[src/rtl/axi_lite_txn_scheduler_pkg.sv]
// Shared AXI-lite helper types: response codes, channel bit positions and scheduler state/request types.
package axi_helper;

  typedef logic [1:0] resp_t;

  localparam resp_t RESP_OKAY   = 2'b00;
  localparam resp_t RESP_SLVERR = 2'b10;

  localparam int TX_EN_AW = 4;
  localparam int TX_EN_W  = 3;
  localparam int TX_EN_AR = 1;
  localparam int RX_B     = 2;
  localparam int RX_R     = 0;

  // Request fields are sized for the widest supported bus; users slice down to their width.
  localparam int SCHED_MAX_ADDR_W = 64;
  localparam int SCHED_MAX_DATA_W = 64;

  typedef enum logic [2:0] {
    IDLE,
    ISSUE,
    WAIT_B,
    WAIT_R,
    RESP
  } sched_state_t;

  typedef struct packed {
    logic                        write;
    logic [SCHED_MAX_ADDR_W-1:0] addr;
    logic [SCHED_MAX_DATA_W-1:0] wdata;
  } sched_req_t;

endpackage

[src/rtl/axi_lite_txn_scheduler_if.sv]
// Requester, channel-engine launch and completion signals of the AXI-lite transaction scheduler.
interface axi_lite_txn_scheduler_if #(
  parameter int ADDR_W  = 32,
  parameter int DATA_W  = 32,
  parameter int NUM_REQ = 2
);
  logic [NUM_REQ-1:0]        req_valid;
  logic [NUM_REQ-1:0]        req_ready;
  logic [NUM_REQ-1:0]        req_write;
  logic [NUM_REQ*ADDR_W-1:0] req_addr;
  logic [NUM_REQ*DATA_W-1:0] req_wdata;
  logic [NUM_REQ-1:0]        rsp_valid;
  logic [NUM_REQ-1:0]        rsp_ready;
  logic [DATA_W-1:0]         rsp_rdata;
  logic [1:0]                rsp_resp;
  logic [4:0]                tx_en;
  logic [ADDR_W-1:0]         tx_addr;
  logic [DATA_W-1:0]         tx_wdata;
  logic                      aw_hold;
  logic                      w_hold;
  logic                      ar_hold;
  logic [4:0]                new_data;
  logic [1:0]                bresp;
  logic [DATA_W-1:0]         rdata;
  logic [1:0]                rresp;
  logic                      r_hold;
  logic                      busy;

  modport slave (
    input  req_valid, req_write, req_addr, req_wdata, rsp_ready,
    input  aw_hold, w_hold, ar_hold, new_data, bresp, rdata, rresp,
    output req_ready, rsp_valid, rsp_rdata, rsp_resp,
    output tx_en, tx_addr, tx_wdata, r_hold, busy
  );

  modport master (
    output req_valid, req_write, req_addr, req_wdata, rsp_ready,
    output aw_hold, w_hold, ar_hold, new_data, bresp, rdata, rresp,
    input  req_ready, rsp_valid, rsp_rdata, rsp_resp,
    input  tx_en, tx_addr, tx_wdata, r_hold, busy
  );

endinterface

[src/rtl/axi_lite_txn_scheduler_rr_arbiter.sv]
// Round-robin requester selection, searching upward from the slot after 'last' with wrap.
// Latency: purely combinational, no state.
// Backpressure: grants nothing while 'advance' is low.
module rr_arbiter #(
  parameter int N = 2
) (
  input  logic [N-1:0]         req,
  input  logic                 advance,
  input  logic [$clog2(N)-1:0] last,
  output logic [N-1:0]         grant,
  output logic [$clog2(N)-1:0] grant_idx
);

  localparam int IDX_W = $clog2(N);

  int   cand;
  logic found;

  always_comb begin
    grant     = '0;
    grant_idx = '0;
    found     = 1'b0;
    cand      = 0;
    for (int off = 1; off <= N; off++) begin
      cand = int'(last) + off;
      if (cand >= N) cand = cand - N;
      if (advance && !found && req[cand]) begin
        found       = 1'b1;
        grant[cand] = 1'b1;
        grant_idx   = IDX_W'(cand);
      end
    end
  end

endmodule

[src/rtl/axi_lite_txn_scheduler.sv]
// Round-robin AXI-lite transaction scheduler: one outstanding beat, launch pulses to AW/W/AR, B/R completion return.
// Latency: grant -> launch 1 cycle; completion pulse -> rsp_valid 1 cycle; rsp_ready -> IDLE 1 cycle.
// Backpressure: launch waits on engine hold signals; rsp_valid stays up until the owner's rsp_ready.
module axi_lite_txn_scheduler
  import axi_helper::*;
#(
  parameter int ADDR_W  = 32,
  parameter int DATA_W  = 32,
  parameter int NUM_REQ = 2,
  parameter int TIMEOUT = 256
) (
  input logic                     ACLK,
  input logic                     ARESET,
  axi_lite_txn_scheduler_if.slave bus
);

  localparam int IDX_W = $clog2(NUM_REQ);
  localparam int WD_W  = (TIMEOUT > 0) ? $clog2(TIMEOUT + 1) : 1;
  localparam logic [WD_W-1:0] WD_LAST = (TIMEOUT > 0) ? WD_W'(TIMEOUT - 1) : '0;
  localparam logic [WD_W-1:0] WD_MAX  = WD_W'(TIMEOUT);

  sched_state_t       state, state_nxt;
  sched_req_t         cur;
  logic [IDX_W-1:0]   owner, last_grant, grant_idx;
  logic [NUM_REQ-1:0] grant;
  logic               any_grant;
  logic [WD_W-1:0]    wd;
  logic [DATA_W-1:0]  rdata_q;
  resp_t              resp_q;
  logic               expire;

  rr_arbiter #(.N(NUM_REQ)) u_arb (
    .req       (bus.req_valid),
    .advance   (state == IDLE),
    .last      (last_grant),
    .grant     (grant),
    .grant_idx (grant_idx)
  );

  assign any_grant = |grant;
  assign expire    = (TIMEOUT > 0) && (wd == WD_LAST);

  assign bus.req_ready = grant;
  assign bus.rsp_valid = (state == RESP) ? (NUM_REQ'(1) << owner) : '0;
  assign bus.rsp_rdata = (state == RESP) ? rdata_q : '0;
  assign bus.rsp_resp  = (state == RESP) ? resp_q : RESP_OKAY;
  assign bus.tx_addr   = cur.addr[ADDR_W-1:0];
  assign bus.tx_wdata  = cur.wdata[DATA_W-1:0];
  assign bus.r_hold    = (state == RESP) && !cur.write;
  assign bus.busy      = (state != IDLE);

  always_comb begin
    state_nxt  = state;
    bus.tx_en  = '0;
    case (state)
      IDLE:   if (any_grant) state_nxt = ISSUE;
      ISSUE: begin
        if (cur.write) begin
          if (!bus.aw_hold && !bus.w_hold) begin
            bus.tx_en[TX_EN_AW] = 1'b1;
            bus.tx_en[TX_EN_W]  = 1'b1;
            state_nxt           = WAIT_B;
          end
        end else if (!bus.ar_hold) begin
          bus.tx_en[TX_EN_AR] = 1'b1;
          state_nxt           = WAIT_R;
        end
      end
      WAIT_B: if (bus.new_data[RX_B] || expire) state_nxt = RESP;
      WAIT_R: if (bus.new_data[RX_R] || expire) state_nxt = RESP;
      RESP:   if (bus.rsp_ready[owner]) state_nxt = IDLE;
      default: state_nxt = IDLE;
    endcase
  end

  always_ff @(posedge ACLK) begin
    if (ARESET) begin
      state      <= IDLE;
      last_grant <= IDX_W'(NUM_REQ - 1);
      owner      <= '0;
      cur        <= '0;
      wd         <= '0;
      rdata_q    <= '0;
      resp_q     <= RESP_OKAY;
    end else begin
      state <= state_nxt;
      case (state)
        IDLE: if (any_grant) begin
          owner      <= grant_idx;
          last_grant <= grant_idx;
          cur.write  <= bus.req_write[grant_idx];
          cur.addr   <= SCHED_MAX_ADDR_W'(bus.req_addr[int'(grant_idx)*ADDR_W +: ADDR_W]);
          cur.wdata  <= SCHED_MAX_DATA_W'(bus.req_wdata[int'(grant_idx)*DATA_W +: DATA_W]);
        end
        ISSUE: wd <= '0;
        // A real completion takes precedence over a watchdog expiry in the same cycle.
        WAIT_B: begin
          if (bus.new_data[RX_B]) begin
            rdata_q <= '0;
            resp_q  <= bus.bresp;
          end else if (expire) begin
            rdata_q <= '0;
            resp_q  <= RESP_SLVERR;
          end else if (TIMEOUT > 0 && wd != WD_MAX) begin
            wd <= wd + 1'b1;
          end
        end
        WAIT_R: begin
          if (bus.new_data[RX_R]) begin
            rdata_q <= bus.rdata;
            resp_q  <= bus.rresp;
          end else if (expire) begin
            rdata_q <= '0;
            resp_q  <= RESP_SLVERR;
          end else if (TIMEOUT > 0 && wd != WD_MAX) begin
            wd <= wd + 1'b1;
          end
        end
        default: ;
      endcase
    end
  end

endmodule

[src/flat_wrapper.sv]
// flat-port wrapper written by rule: the top's interface ports become plain ports
module axi_lite_txn_scheduler_flat import axi_helper::*;
#(
  parameter int ADDR_W  = 32,
  parameter int DATA_W  = 32,
  parameter int NUM_REQ = 2,
  parameter int TIMEOUT = 256
)
  (ACLK, ARESET, bus_req_valid, bus_req_write, bus_req_addr, bus_req_wdata, bus_rsp_ready, bus_aw_hold, bus_w_hold, bus_ar_hold, bus_new_data, bus_bresp, bus_rdata, bus_rresp, bus_req_ready, bus_rsp_valid, bus_rsp_rdata, bus_rsp_resp, bus_tx_en, bus_tx_addr, bus_tx_wdata, bus_r_hold, bus_busy);
  axi_lite_txn_scheduler_if #(.ADDR_W(ADDR_W), .DATA_W(DATA_W), .NUM_REQ(NUM_REQ)) bus_i ();
  input logic ACLK;
  input logic ARESET;
  input wire logic [$bits(bus_i.req_valid)-1:0] bus_req_valid;
  input wire logic [$bits(bus_i.req_write)-1:0] bus_req_write;
  input wire logic [$bits(bus_i.req_addr)-1:0] bus_req_addr;
  input wire logic [$bits(bus_i.req_wdata)-1:0] bus_req_wdata;
  input wire logic [$bits(bus_i.rsp_ready)-1:0] bus_rsp_ready;
  input wire logic [$bits(bus_i.aw_hold)-1:0] bus_aw_hold;
  input wire logic [$bits(bus_i.w_hold)-1:0] bus_w_hold;
  input wire logic [$bits(bus_i.ar_hold)-1:0] bus_ar_hold;
  input wire logic [$bits(bus_i.new_data)-1:0] bus_new_data;
  input wire logic [$bits(bus_i.bresp)-1:0] bus_bresp;
  input wire logic [$bits(bus_i.rdata)-1:0] bus_rdata;
  input wire logic [$bits(bus_i.rresp)-1:0] bus_rresp;
  output wire logic [$bits(bus_i.req_ready)-1:0] bus_req_ready;
  output wire logic [$bits(bus_i.rsp_valid)-1:0] bus_rsp_valid;
  output wire logic [$bits(bus_i.rsp_rdata)-1:0] bus_rsp_rdata;
  output wire logic [$bits(bus_i.rsp_resp)-1:0] bus_rsp_resp;
  output wire logic [$bits(bus_i.tx_en)-1:0] bus_tx_en;
  output wire logic [$bits(bus_i.tx_addr)-1:0] bus_tx_addr;
  output wire logic [$bits(bus_i.tx_wdata)-1:0] bus_tx_wdata;
  output wire logic [$bits(bus_i.r_hold)-1:0] bus_r_hold;
  output wire logic [$bits(bus_i.busy)-1:0] bus_busy;
  assign bus_i.req_valid = bus_req_valid;
  assign bus_i.req_write = bus_req_write;
  assign bus_i.req_addr = bus_req_addr;
  assign bus_i.req_wdata = bus_req_wdata;
  assign bus_i.rsp_ready = bus_rsp_ready;
  assign bus_i.aw_hold = bus_aw_hold;
  assign bus_i.w_hold = bus_w_hold;
  assign bus_i.ar_hold = bus_ar_hold;
  assign bus_i.new_data = bus_new_data;
  assign bus_i.bresp = bus_bresp;
  assign bus_i.rdata = bus_rdata;
  assign bus_i.rresp = bus_rresp;
  assign bus_req_ready = bus_i.req_ready;
  assign bus_rsp_valid = bus_i.rsp_valid;
  assign bus_rsp_rdata = bus_i.rsp_rdata;
  assign bus_rsp_resp = bus_i.rsp_resp;
  assign bus_tx_en = bus_i.tx_en;
  assign bus_tx_addr = bus_i.tx_addr;
  assign bus_tx_wdata = bus_i.tx_wdata;
  assign bus_r_hold = bus_i.r_hold;
  assign bus_busy = bus_i.busy;
  axi_lite_txn_scheduler #(.ADDR_W(ADDR_W), .DATA_W(DATA_W), .NUM_REQ(NUM_REQ), .TIMEOUT(TIMEOUT)) u_core (.ACLK(ACLK), .ARESET(ARESET), .bus(bus_i));
endmodule
[config.mk]
export PLATFORM = asap7
export DESIGN_NAME = axi_lite_txn_scheduler_flat
export DESIGN_NICKNAME = d
export VERILOG_FILES = /design/src/rtl/axi_lite_txn_scheduler_pkg.sv /design/src/rtl/axi_lite_txn_scheduler_if.sv /design/src/rtl/axi_lite_txn_scheduler_rr_arbiter.sv /design/src/rtl/axi_lite_txn_scheduler.sv /design/src/flat_wrapper.sv
export SDC_FILE = /design/constraint.sdc
export NUM_CORES = 1
export LEC_CHECK = 0
export ABC_AREA = 1
export BUFFER_PORTS_ARGS = -buffer_cell BUFx2_ASAP7_75t_R
export CAP_MARGIN = 20
export CORE_ASPECT_RATIO = 1.75
export CORE_MARGIN = 1
export CORE_UTILIZATION = 50
export CORNER = BC
export CTS_CLUSTER_SIZE = 16
export DETAILED_ROUTE_END_ITERATION = 10
export GPL_TIMING_DRIVEN = 0
export PLACE_DENSITY = 0.77
export REMOVE_ABC_BUFFERS = 1
export SLEW_MARGIN = 20
export SYNTH_ARGS = -nofsm -noshare
export SYNTH_HDL_FRONTEND = slang
export SYNTH_SLANG_ARGS = --single-unit
[constraint.sdc]
# times in ps, capacitances in fF
create_clock -name ACLK -period 230 [get_ports ACLK]
set_input_delay 34.5 -clock ACLK [delete_from_list [all_inputs] [get_ports ACLK]]
set_output_delay 34.5 -clock ACLK [all_outputs]
set_load 10 [all_outputs]
==> results of run 1 <==
[repair_timing]
item,in CTS,in global routing
resized for setup,125,56
setup buffers,39,14
pin swaps,14,22
cloned,10,2
endpoints found under the setup margin,154,135
endpoints found under the hold margin,100,8
hold buffers,106,8
[final cells by class]
type	instances	share of cell area
multi-input cells	531	0.360
repair buffers	462	0.275
flip-flops and latches	113	0.220
inverters	256	0.0757
clock buffers	28	0.0392
well taps	140	0.0272
clock inverters	4	0.00194
tie cells	2	0.000583
[logic make-up after synthesis]
family / share of synthesized area
AO/OA/AOI/OAI: 0.271
AND/OR/NAND/NOR: 0.219
other: 0.000417
buffers and inverters: 0.195
flip-flops: 0.314
[layer usage]
metal / global-route usage / vias to the layer above / part of all wire
M6: 0 / 4 / 0
M5: 0.0635 / 4 / 0.078
M4: 0.0479 / 203 / 0.10
M3: 0.280 / 627 / 0.53
M1: - / 3723 / -
M2: 0.220 / 4724 / 0.29
M7: 0 / - / 0
[power by group through the flow]
| stage | Sequential (mW) | Combinational (mW) | Clock (mW) |
|---|---|---|---|
| 3_3_place_gp | 1.04 | 1.93 | 0 |
| 3_5_place_dp | 1.11 | 2.11 | 0 |
| 4_1_cts | 1.08 | 2.42 | 1.06 |
| 2_1_floorplan | 1.10 | 1.87 | 0 |
| 6_report | 1.08 | 2.55 | 1.06 |
| 5_1_grt | 1.08 | 2.63 | 1.09 |
[final timing paths]
check | startpoint | to | slack, ps | cells after the start
worst max-delay path | u_core.state[0] | bus_rsp_rdata[25] | -9 | 6
worst min-delay path | bus_rdata[11] | u_core.rdata_q[11] | 3 | 4
worst max register to register | u_core.state[0] | u_core.bus.tx_wdata[29] | 2 | 11
worst min register to register | u_core.rdata_q[23] | u_core.rdata_q[23] | 48 | 3
[worst register-to-register path, stage delays in order (launching register included)]
cell	delay [ps]
DFFHQNx2	46
NAND2x2	11
BUFx6f	16
NOR2x2	12
OAI21x1	15
BUFx10	21
BUFx12f	13
BUFx12f	14
BUFx16f	20
AO21x1	17
AO21x1	18
AOI21x1	9
[cell usage after synthesis, drive strengths merged, types with 2 or more instances]
library cell,count,area (sq um)
DFFHQN,113,33.0
NOR3,2,0.321
OA21,8,0.816
AO21,135,11.8
OAI21,14,1.63
AOI21,117,13.6
NAND3,12,1.92
BUF,121,9.10
AND2,45,3.94
NAND2,158,14.1
AND3,5,0.437
INV,256,11.3
NOR2,21,2.25
[flip-flops by register name, indices dropped and copies added (netlist names)]
signal               count
u_core.bus.tx_wdata     32
u_core.wd                9
u_core.state             3
u_core.bus.tx_addr      32
u_core.cur               1
u_core.rdata_q          32
u_core.owner             1
u_core.resp_q            2
u_core.last_grant        1
[cells in the final DEF (no fill, tap or decap), types with 2 or more instances in the layout]
cell and count:
BUFx2 357, INVx1 250, NAND2x1 152, AO21x1 135, AOI21x1 117, DFFHQNx1 109, BUFx3 41, BUFx6f 38
AND2x2 31, BUFx10 17, NOR2x2 15, AND2x4 14, OAI21x1 14, BUFx12f 14, NOR2x1 13, NAND3x1 12
BUFx4f 11, OA21x2 8, NAND2x2 6, INVx3 5, AND3x1 4, BUFx24 4, BUFx16f 4, DFFHQNx2 4
INVx2 3, BUFx4 3, INVx4 2, AND2x6 2, NOR3x1 2, TIELOx1 2
==> metrics.txt, run 1 <==
initial core utilization=0.509; Worst EP required=196 ps; DR vias/cell=6.04; register area share after synthesis=0.314; CP Launch Type=flop; period utilization=1.04; max incr delay on CP=47 ps; DR iter-0 viols=124; highest clock rate=4180 MHz; M3 Routed Length=1.59 mm; DP Cell Count=1328; peak supply drop=0.0190 V; Cell Area, Synth=105 sq um; vias in the first global route=8905; number of max-cap violations=0; grt total ovfl=0; critical-path cell list=NAND2x2 -> BUFx6f -> NOR2x2 -> BUFx6f -> AND2x4 -> BUFx12f; Routed Antenna Nets=0; clock power share=0.225; Avg Cell Area, Syn=0.104 sq um; largest net degree at the start of global routing=44; core area=206 sq um; Max Root-Sink Buffers=2; Final Util=0.727; top_reg_cell synth=DFFHQNx1; post-layout min period=239 ps; port bufs=283; Syn Inst Count=1013; Register Area=33.0 sq um; Total Power=4.69 mW; Reg clk slew, reported paths=11 ps; Synth cell types=26; PD cells=31200 mW/mm^2; delay-heaviest family, CP=buffers and inverters; Max Fanout on Critical Path=6; Final Hold Fails=0; Setup WS pre-CTS=-131 ps; slowest CP cell=DFFHQNx2; status=finished with violations; clock sink count=113; final setup TNS=-158 ps; fin cells=1536; crit path DAT=205 ps; GRT Util Overall=0.126; Worst path most repeated cell=BUFx6f; WS Path Type=reg2out; final setup violation count=31; synthesis-to-layout area growth=43.0%; Detailed Place HPWL=1.79 mm; crit path buf inv count=3; TritonCTS buffer count=17; Nets=1563; failing checks=negative setup slack; share of layout cells above drive strength 1=0.417; Cell Int Power=2.78 mW; die width=12.9 microns; GP Congestion=0.543; final worst setup slack=-9.00 ps; fillcell total=883; CTS tree=done; drt total wl=3.00 mm; Hold WC Path Type=in2reg; Worst Setup End Kind=output pin; Row Count=70; io pins=289; Die Y=21.2 microns; area occupied by multi-input gates=54.0 sq um; H-Tree Depth=4; hold_ws=2.58 ps; P_leak=98.6 nW; finished layout cell area=150 sq um; Comb pwr share=0.545; YS warnings=1; Slew Viols, Final=0; M4 Routed Length=303 microns; drt pass-1 iters=4; async set or reset register ratio after synthesis=0; clock latency at the later pin of the worst-skew pair=62 ps; DRT M2 WL=866 microns; relative slew slack=0.571; routed vias=9285; ANT cells=0; routed length per placed instance=1.95 microns; Worst Max-Slew Pin Slew=137 ps; die area=274 sq um; first-pass GRT wire length=4.41 mm; Sw Share=0.407; clock root cell=BUFx4; Seq cells post-synth=113; Reg power frac=0.230; Layout Skew=4.52 ps; RSZ-0062 raised after global routing=true; DP Area=123 sq um; NetSw=1.91 mW; drc violations=0
(Power assumes the default switching activity.)
==> inputs of run 2 (changes only) <==
--- a/config.mk
+++ b/config.mk
@@ -5,17 +5,16 @@
 export SDC_FILE = /design/constraint.sdc
 export NUM_CORES = 1
 export LEC_CHECK = 0
-export ABC_AREA = 1
 export BUFFER_PORTS_ARGS = -buffer_cell BUFx2_ASAP7_75t_R
 export CAP_MARGIN = 20
-export CORE_ASPECT_RATIO = 1.75
+export CORE_ASPECT_RATIO = 2
 export CORE_MARGIN = 1
 export CORE_UTILIZATION = 50
 export CORNER = BC
 export CTS_CLUSTER_SIZE = 16
 export DETAILED_ROUTE_END_ITERATION = 10
 export GPL_TIMING_DRIVEN = 0
-export PLACE_DENSITY = 0.77
+export PLACE_DENSITY = 0.79
 export REMOVE_ABC_BUFFERS = 1
 export SLEW_MARGIN = 20
 export SYNTH_ARGS = -nofsm -noshare
==> metrics.txt, run 2 <==
TritonCTS buffer count=17 (unchanged); DP Area=109 sq um (was 123 sq um); gr busiest metal=M2 (was M3); YS warnings=1 (unchanged); status=finished with violations (unchanged); Nets=1274 (was 1563); most frequent cell after synthesis=BUFx2 (was INVx1); first-pass GRT wire length=4.30 mm (was 4.41 mm); Reg clk slew, reported paths=11 ps (about the same); Max Fanout on Critical Path=5 (was 6); top cell type's share of synthesized area=0.356 (was 0.314); WS Path Type=reg2out (unchanged); die area=247 sq um (was 274 sq um); synth cell count leaders=BUFx2, DFFHQNx1, NOR2x1 (was INVx1, NAND2x1, AO21x1); die width=11.6 microns (was 12.9 microns); Die Y=21.3 microns (was 21.2 microns); Worst Max-Slew Pin Slew=183 ps (was 137 ps); final setup TNS=-361 ps (was -158 ps); failing checks=negative setup slack (unchanged); port bufs=283 (unchanged); largest net degree at the start of global routing=72 (was 44); synthesis-to-layout area growth=42.0% (was 43.0%); GP Congestion=0.552 (was 0.543); DR iter-0 viols=312 (was 124); H-Tree Depth=4 (unchanged); Final Hold Fails=0 (unchanged); period utilization=1.05 (was 1.04); Row Count=71 (was 70); share of layout cells above drive strength 1=0.566 (was 0.417); hold_ws=2.23 ps (was 2.58 ps); CP Launch Type=flop (unchanged); number of max-cap violations=0 (unchanged); Syn Inst Count=759 (was 1013); io pins=289 (unchanged); post-layout min period=242 ps (was 239 ps); most frequent cells in the layout=BUFx2, DFFHQNx1, NOR2x1 (was BUFx2, INVx1, NAND2x1); Cell Area, Synth=92.6 sq um (was 105 sq um); P_leak=84.7 nW (was 98.6 nW); Seq cells post-synth=113 (unchanged); peak supply drop=0.0140 V (was 0.0190 V); DR vias/cell=7.04 (was 6.04); clock sink count=113 (unchanged); drt total wl=2.91 mm (was 3.00 mm); Setup WS pre-CTS=-104 ps (was -131 ps); Detailed Place HPWL=1.54 mm (was 1.79 mm); PD cells=32600 mW/mm^2 (was 31200 mW/mm^2); async set or reset register ratio after synthesis=0 (unchanged); RSZ-0062 raised after global routing=true (unchanged); crit path DAT=207 ps (was 205 ps); final setup violation count=63 (was 31); ANT cells=0 (unchanged); Avg Cell Area, Syn=0.122 sq um (was 0.104 sq um); clock latency at the later pin of the worst-skew pair=61 ps (was 62 ps); Slew Viols, Final=0 (unchanged); drt pass-1 iters=4 (unchanged); top cell type by total area after synthesis=DFFHQNx1 (unchanged); vias in the first global route=8273 (was 8905); M4 Use GR=0.0490 (was 0.0479); M3 GRT Util=0.273 (was 0.280); Total Power=4.29 mW (was 4.69 mW); drc violations=0 (unchanged); finished layout cell area=132 sq um (was 150 sq um); Layout Skew=3.55 ps (was 4.52 ps); clock root cell=BUFx4 (unchanged); Synth cell types=36 (was 26); routed vias=8793 (was 9285); routed length per placed instance=2.33 microns (was 1.95 microns); highest clock rate=4140 MHz (was 4180 MHz); M4 Routed Length=396 microns (was 303 microns); top cells by area, synth=DFFHQNx1, NOR2x1, AO221x1 (was DFFHQNx1, AOI21x1, NAND2x1); M2 usage=0.294 (was 0.220); Hold WC Path Type=in2reg (unchanged); core area=183 sq um (was 206 sq um); M3 Routed Length=1.44 mm (was 1.59 mm); DRT M2 WL=945 microns (was 866 microns); Worst EP required=196 ps (about the same); commonest non-fill, non-tap cell in the layout=BUFx2 (unchanged); Routed Antenna Nets=0 (unchanged); grt total ovfl=0 (unchanged); Worst Setup End Kind=output pin (unchanged); GRT Util Overall=0.136 (was 0.126); CTS tree=done (unchanged); final worst setup slack=-11.7 ps (was -9.00 ps); top_reg_cell synth=DFFHQNx1 (unchanged); Max Root-Sink Buffers=2 (unchanged); register area share after synthesis=0.356 (was 0.314); initial core utilization=0.506 (was 0.509); relative slew slack=0.429 (was 0.571)
run 2: worst paths after layout:
check                           from                  to  slack [ps]  cells after the start
hold reg to reg   u_core.rdata_q[25]  u_core.rdata_q[25]          49                      2
hold / removal         bus_rdata[26]  u_core.rdata_q[26]           2                      4
setup reg to reg     u_core.state[0]  u_core.rdata_q[15]           2                      7
setup / recovery     u_core.state[2]    bus_rsp_rdata[6]         -12                      4
run 2: area by class of cell:
type | instances | area (sq um)
fillers | 750 | 51.7
multi-input cells | 450 | 49.3
repair buffers | 424 | 35.0
flip-flops and latches | 113 | 33.0
clock buffers | 28 | 5.79
well taps | 142 | 4.14
inverters | 85 | 3.91
clock inverters | 4 | 0.292
tie cells | 2 | 0.0875
repair inverters | 1 | 0.0583
run 2: through the flow:
stage                util  instances
finish              0.718       1249
global route        0.718       1249
CTS                 0.709       1237
detailed placement  0.593       1060
global placement    0.588       1057
floorplan               -        632
run 2: worst max-delay path, cell delays in order (launching register included):
cell,delay (ps)
DFFHQNx2,48
BUFx3,20
OR3x4,44
NOR2x2,12
BUFx6f,17
run 2: where the power goes:
part | internal [mW] | switching [mW]
combinational | 0.839 | 1.25
sequential | 1.02 | 0.130
clock | 0.711 | 0.336
total | 2.57 | 1.72
run 2: timing repair:
action,4_1_cts,5_1_grt
pin swaps,15,16
hold buffers,109,2
endpoints found under the setup margin,150,122
resized for setup,143,13
setup buffers,24,5
endpoints found under the hold margin,96,2
cloned,13,6
run 2: cell families (layout without fill, tap and decap cells):
family / count (synthesis) / in the layout / synth area share
AND/OR/NAND/NOR: 232 / 245 / 0.229
buffers and inverters: 213 / 542 / 0.144
AO/OA/AOI/OAI: 200 / 205 / 0.271
flip-flops: 113 / 113 / 0.356
other: 1 / 2 / 0.000472
run 2: layer usage:
layer	vias up	part of all wire
M2	4554	0.32
M6	0	0
M5	0	0.044
M3	850	0.49
M4	153	0.14
M7	-	0
M1	3236	-
